### src/rtl/result_drain_arbiter.sv
// Round-robin drain of three result queues onto one valid/ready byte stream,
// tagging each byte with its source port and counting words delivered per port.
module result_drain_arbiter #(
    parameter int DATA_W = 8,
    parameter int CNT_W  = 14
) (
    input  logic              clk,
    input  logic              reset,
    input  logic              enable,
    input  logic [2:0]        empty,
    input  logic [DATA_W-1:0] q0,
    input  logic [DATA_W-1:0] q1,
    input  logic [DATA_W-1:0] q2,
    output logic [2:0]        rd,
    output logic [DATA_W-1:0] out_data,
    output logic [1:0]        out_port,
    output logic              out_valid,
    input  logic              out_ready,
    output logic [CNT_W-1:0]  cnt0,
    output logic [CNT_W-1:0]  cnt1,
    output logic [CNT_W-1:0]  cnt2,
    output logic              busy
);

    typedef enum logic [1:0] {IDLE, READ, WAIT, HOLD} state_t;

    state_t            state;
    state_t            state_nxt;
    logic [1:0]        grant;
    logic [1:0]        last;
    logic              grant_en;
    logic              accept;
    logic [DATA_W-1:0] q_sel;

    function automatic logic [1:0] succ(input logic [1:0] p);
        return (p == 2'd2) ? 2'd0 : p + 2'd1;
    endfunction

    // Search order last+1, last+2, last: the previous winner goes to the back.
    function automatic logic [1:0] rr_pick(input logic [1:0] from, input logic [2:0] emp);
        logic [1:0] c1;
        logic [1:0] c2;
        c1 = succ(from);
        c2 = succ(c1);
        if (!emp[c1])
            return c1;
        else if (!emp[c2])
            return c2;
        return from;
    endfunction

    assign grant_en = (state == IDLE) && enable && (empty != 3'b111);
    assign accept   = (state == HOLD) && out_ready;

    always_comb begin
        q_sel = q0;
        case (grant)
            2'd1:    q_sel = q1;
            2'd2:    q_sel = q2;
            default: q_sel = q0;
        endcase
    end

    always_comb begin
        state_nxt = state;
        rd        = 3'b000;
        busy      = (state != IDLE);
        case (state)
            IDLE: if (grant_en) state_nxt = READ;
            READ: begin
                rd[grant] = 1'b1;
                state_nxt = WAIT;
            end
            WAIT: state_nxt = HOLD;
            HOLD: if (out_ready) state_nxt = IDLE;
            default: state_nxt = IDLE;
        endcase
    end

    always_ff @(posedge clk or posedge reset) begin
        if (reset)
            state <= IDLE;
        else
            state <= state_nxt;
    end

    // last resets to 2 so that port 0 wins the first arbitration.
    always_ff @(posedge clk or posedge reset) begin
        if (reset) begin
            grant     <= 2'd0;
            last      <= 2'd2;
            out_data  <= '0;
            out_port  <= 2'd0;
            out_valid <= 1'b0;
            cnt0      <= '0;
            cnt1      <= '0;
            cnt2      <= '0;
        end else begin
            if (grant_en)
                grant <= rr_pick(last, empty);
            if (state == WAIT) begin
                out_data  <= q_sel;
                out_port  <= grant;
                out_valid <= 1'b1;
            end
            if (accept) begin
                out_valid <= 1'b0;
                last      <= grant;
                case (grant)
                    2'd0:    cnt0 <= cnt0 + 1'b1;
                    2'd1:    cnt1 <= cnt1 + 1'b1;
                    default: cnt2 <= cnt2 + 1'b1;
                endcase
            end
        end
    end

endmodule

### config.mk
export PLATFORM = asap7
export DESIGN_NAME = result_drain_arbiter
export DESIGN_NICKNAME = d
export VERILOG_FILES = /design/src/rtl/result_drain_arbiter.sv
export SDC_FILE = /design/constraint.sdc
export NUM_CORES = 1
export LEC_CHECK = 0
export BUFFER_PORTS_ARGS = -buffer_cell BUFx2_ASAP7_75t_R
export CORE_ASPECT_RATIO = 1.75
export CORE_MARGIN = 1
export CORE_UTILIZATION = 28
export CORNER = BC
export DETAILED_ROUTE_END_ITERATION = 7
export PLACE_DENSITY_LB_ADDON = 0.25
export RECOVER_POWER = 50
export REMOVE_ABC_BUFFERS = 1
export SYNTH_ARGS = -nofsm -noshare
export SYNTH_HDL_FRONTEND = slang
export SYNTH_SLANG_ARGS = --single-unit
### constraint.sdc
# times in ps, capacitances in fF
create_clock -name clk -period 550 [get_ports clk]
set_input_delay 165 -clock clk [delete_from_list [all_inputs] [get_ports clk]]
set_output_delay 165 -clock clk [all_outputs]
set_load 2 [all_outputs]
# --- Word-level counts from Yosys, hierarchy flattened ---
# Index checks and enable logic that the tools add are counted.
totals:
  ff_bits: 59
  latch_bits: 0
  mem_bits_rw: 0
  rom_bits: 0
  inputBits: 31
  out_inout_bits: 57
  elab_cells: 63
  mem_count: 0
op_classes:
  addsub: 5
  n_mul: 0
  div_mod_pow: 0
  n_lt_le_gt_ge: 4
  n_eq_ne: 10
  shift: 0
  n_mux: 21
  n_bitwise: 1
  reduce_logical: 13
op_table:
  columns: ["operator", "n"]
  rows:
  - ["$add 14x1->14 const B", 3]
  - ["$pmux 8 s2", 1]
  - ["$mux 2", 7]
  - ["$eq 2x2->1 const B", 5]
  - ["$lt 2x3->1 const B", 3]
  - ["$mux 1", 8]
  - ["$pmux 2 s4", 1]
  - ["$reduce_and 2->1", 4]
  - ["$add 2x1->2 const B", 2]
  - ["$bmux 1 s2", 2]
  - ["$eq 2x1->1 const B", 2]
  - ["$logic_and 1x1->1", 4]
  - ["$logic_not 2->1", 2]
  - ["$ne 2x2->1 const B", 2]
  - ["$reduce_bool 2->1", 2]
  - ["$mux 3", 1]
  - ["$ne 3x3->1 const B", 1]
  - ["$demux 1 s2", 1]
  - ["$ge 2x1->1 const B", 1]
  - ["$reduce_or 2->1", 1]
  - ["$not 1->1", 1]

# --- Logic depth before layout (Yosys ltp) ---
depth:
  ltp_word: 10
  ltp_mapped: 6
  ltp_nobuf: 5

# --- Worst setup path before layout ---
# Ideal clock, no wire load.
synth_path:
  kind: "input port to flip-flop"
  from: "input out_ready"
  to: "register cnt1[13]"
  setup_ps: 14.7
  arrival_ps: 301.2
  required_time_ps: 535.3
  slack_ps: 234.1
  stages: 6
  path_buffers: 1
  path_cell_list: "INVx1 OR3x1 OR5x1 BUFx2 OR4x1 XNOR2x2"
synth_between:
  elab_chain_cells: 2
synth_lines:
  columns: ["element", "line_no", "text"]
  rows:
  - ["start, declared", "18", "input logic out_ready,"]
  - ["$logic_and 1x1->1", "53", "assign accept = (state == HOLD) && out_ready;"]
  - ["$reduce_and 2->1 (no line)", null, null]
  - ["end signal, assigned", "111", "2'd1: cnt1 <= cnt1 + 1'b1;"]
  - ["end, declared", "20", "output logic [CNT_W-1:0] cnt1,"]
# No other way between the ends.
# A chain may end at the register's enable or synchronous reset.

# --- Worst setup path after layout ---
layout_path:
  from: "register grant[1]"
  to: "output rd[1]"
layout_between:
  elab_chain_cells: 5
  elab_cells_between_ends: 6
  cone_classes: "order compare (2); mux (3); reduce/logical (1)"
layout_lines:
  columns: ["element", "line_no", "text"]
  rows:
  - ["start, declared", "29", "logic [1:0] grant;"]
  - ["start signal, assigned", "100", "grant <= rr_pick(last, empty);"]
  - ["$lt 2x3->1 (not written as such) / $ge 2x1->1 (equally long branches)", "71", "rd[grant] = 1'b1;"]
  - ["$logic_and 1x1->1 (not written as such)", "71", null]
  - ["$mux 1 (not written as such)", "71", null]
  - ["$demux 1 s2 (*)", "71", null]
  - ["$mux 3 (*)", "68", "case (state)"]
  - ["end, declared", "14", "output logic [2:0] rd,"]
# Mark *: on every way between the ends. The rest lies on a longest branch, timed or not.

==> results.md <==
- Smallest hold slack: 41.8 ps
- Placed Area: 57.4 µm²
- Clock Path Buffers: 2
- Status: finished, violations left
- Root Buffer: BUFx4
- Vias/cell: 5.48
- DP HPWL: about 750 µm
- Design Area, Final: 59.2 µm²
- Residual DRC count: 0
- Final Hold Viols: 0
- IO Pins: 88
- Max Cap Violations: 1
- Setup Buffers After CTS: 0
- Fillers: roughly 870
- Vias in the first global route: 3165
- WL final: 971 µm
- FF+latch count, synth: 59
- P_leak: 28.0 nW
- Multi-input logic area: between 15 and 20 µm²
- Slowest CP cell: DFFASRHQNx1
- FF/Latch Area: 22.4 µm²
- Die area: 221 µm²
- Worst-Margin Slew: 372 ps
- Initial core utilization: 28.4%
- GRT Util Overall: under 10%
- Die X: 11.7 µm
- Pins over their slew limit: 60
- Worst setup EP type: output pin
- Setup slack at placement: 202 ps
- Headroom to the max-slew limit: -16.3%
- Pin count of the biggest net entering global routing: 60
- Min setup slack post-route: 154 ps
- Antenna-violating nets left: 0
- Clock skew: around 3.0 ps
- Post-Synthesis Cell Area: 45.8 µm²
- Layout Area Growth over Synthesis: 29.4%
- Ant diodes: 0
- Power per cell area: 13400 nW/µm²
- Startpoint Class: register
- CTS tree: built
- FP Rows: 62
- Input/output buffers: 87
- Die H: 18.9 µm
- Critical Path, Cell by Cell: INVx1 -> OR3x1 -> NOR2x1 -> BUFx2
- Routed len/inst: 1.65 µm
- Vias: roughly 3.2k
- Post-Route Setup TNS: 0 ps
- Netlist cell types: 24
- Final critical-path required period: 396 ps
- Post-layout nets: a little under 500
- Largest stage delay on the critical path: 71 ps
- First-pass GRT wire length: around 1500 µm
- Number of clock sinks: 59
- Share of layout cells above drive strength 1: 38.5%
- Failing checks: capacitance limit, slew limit
- RSZ-0062 raised after global routing: false
- Final setup violation count: 0
- Maximum clock rate: 2530 MHz
- Critical path class: register to output pin
- Synthesized area per cell: 0.145 µm²
- Core ar.: ~160 µm²
- Total CTS buffers: 9
- Sequential element share of the synthesized area: 48.9%
- Quantity of gates resized following cts: 0
- Post-Syn Instances: between 300 and 400
- H-tree depth: 3
- Routability cong.: 0.504
- Worst-Skew Late Latency: 46 ps
- Pre-Repair DR Iteration Count: 2
- Final period util: 72.0%
- Post-CTS Hold Buffers: 0
- Min-Delay Path Class: register to register
- Worst Path Required: around 390 ps
- Yosys warnings: 1
- Top fanout value on the critical path: 14
- Initial DRC count: 71
- Peak supply drop: between 0.002 and 0.0025 V
- GRT overflow: 0
- CTS clk-pin slew, worst paths: 16 ps
- Worst Path Arrival: 231 ps
kinds of logic (layout without fill, tap and decap cells):
family          Yosys count  after routing  share of synthesized area, %
simple gates             87             87                          17.7
buf+inv                  81            173                          8.51
xor+xnor                 34             34                          12.0
flops                    59             59                          48.9
other cells               1             59                        0.0956
compound gates           53             53                          12.8
through the flow:
step	power, mW	utilization (%)	cells
final	0.791	36.8	589
after global routing	0.823	36.8	589
after CTS	0.799	36.8	589
after detailed placement	0.665	35.7	573
after global placement	0.663	35.7	573
after floorplan	0.566	-	362
metal layers:
layer / vias up / routed length (µm) / GRT usage [%]
M5: 0 / 63 / 2.95
M2: 1760 / 340 / 10.5
M1: 1241 / - / -
M3: 166 / 501 / 11.3
M7: - / 0 / 0
M6: 0 / 0 / 0
M4: 59 / 66 / 1.82
area by class of cell:
type	count	area share (%)
Sequential cell	59	37.8
Multi-Input combinational cell	174	32.8
Timing Repair Buffer	87	10.7
Tap cell	124	6.11
Inverter	70	5.17
Tie cell	59	4.36
Clock buffer	13	2.66
Clock inverter	3	0.394
worst paths after layout:
path	start	slack, ps	cells after the start	to
min in group asynchronous	reset	213	2	cnt1[12]
worst min register to register	cnt2[13]	42	2	cnt2[13]
worst max register to register	grant[0]	217	5	cnt0[7]
max in group asynchronous	reset	220	2	last[1]
worst max-delay path	grant[1]	154	4	rd[1]
worst min-delay path	cnt2[13]	42	2	cnt2[13]
power breakdown:
part	switching, mW	total [mW]	internal [mW]
Combinational	0.167	0.351	0.183
Sequential	0.0698	0.307	0.237
Clock	0.0612	0.134	0.0725
Total	0.298	0.791	0.493
worst max-delay path, delay by kind of cell, from the launching register on:
family	cells	cell delay (ps)
flops	1	71
buf+inv	2	60
simple gates	2	53
cell usage after synthesis (all sizes together):
master	n	share of area, %
BUF	11	1.8
AND3	3	0.57
NAND2	20	3.8
XNOR2	34	12
AND4	2	0.45
DFFASRHQN	59	49
AOI21	2	0.51
AO21	4	0.76
AOI211	1	0.38
OAI21	12	3.1
NOR2	11	2.1
OR3	24	4.8
OR4	12	2.7
OA21	18	4.0
AND2	7	1.3
TIEHI	1	0.096
INV	70	6.7
OR2	1	0.19
OR5	7	1.8
OA211	16	4.1
cell usage in the layout (no fill, tap or decap), types with 2 or more instances in the layout:
master       instances
BUFx2               88
INVx1               70
DFFASRHQNx1         59
TIEHIx1             59
XNOR2x2             32
OR3x1               22
NAND2x1             20
OA21x2              18
OA211x2             16
OR4x1               12
OAI21x1             12
NOR2x1              11
BUFx4                9
OR5x1                7
AND2x2               7
AO21x1               4
AND3x1               3
AOI21x1              2
XNOR2x1              2
OR3x4                2
AND4x1               2
INVx3                2
BUFx8                2
registers in the layout, indices dropped and copies added, names as in the netlist:
name       cells
last           2
out_valid      1
out_port       2
cnt0          14
cnt2          14
grant          2
out_data       8
cnt1          14
state          2
No activity file was read; power rests on OpenSTA's default activity.
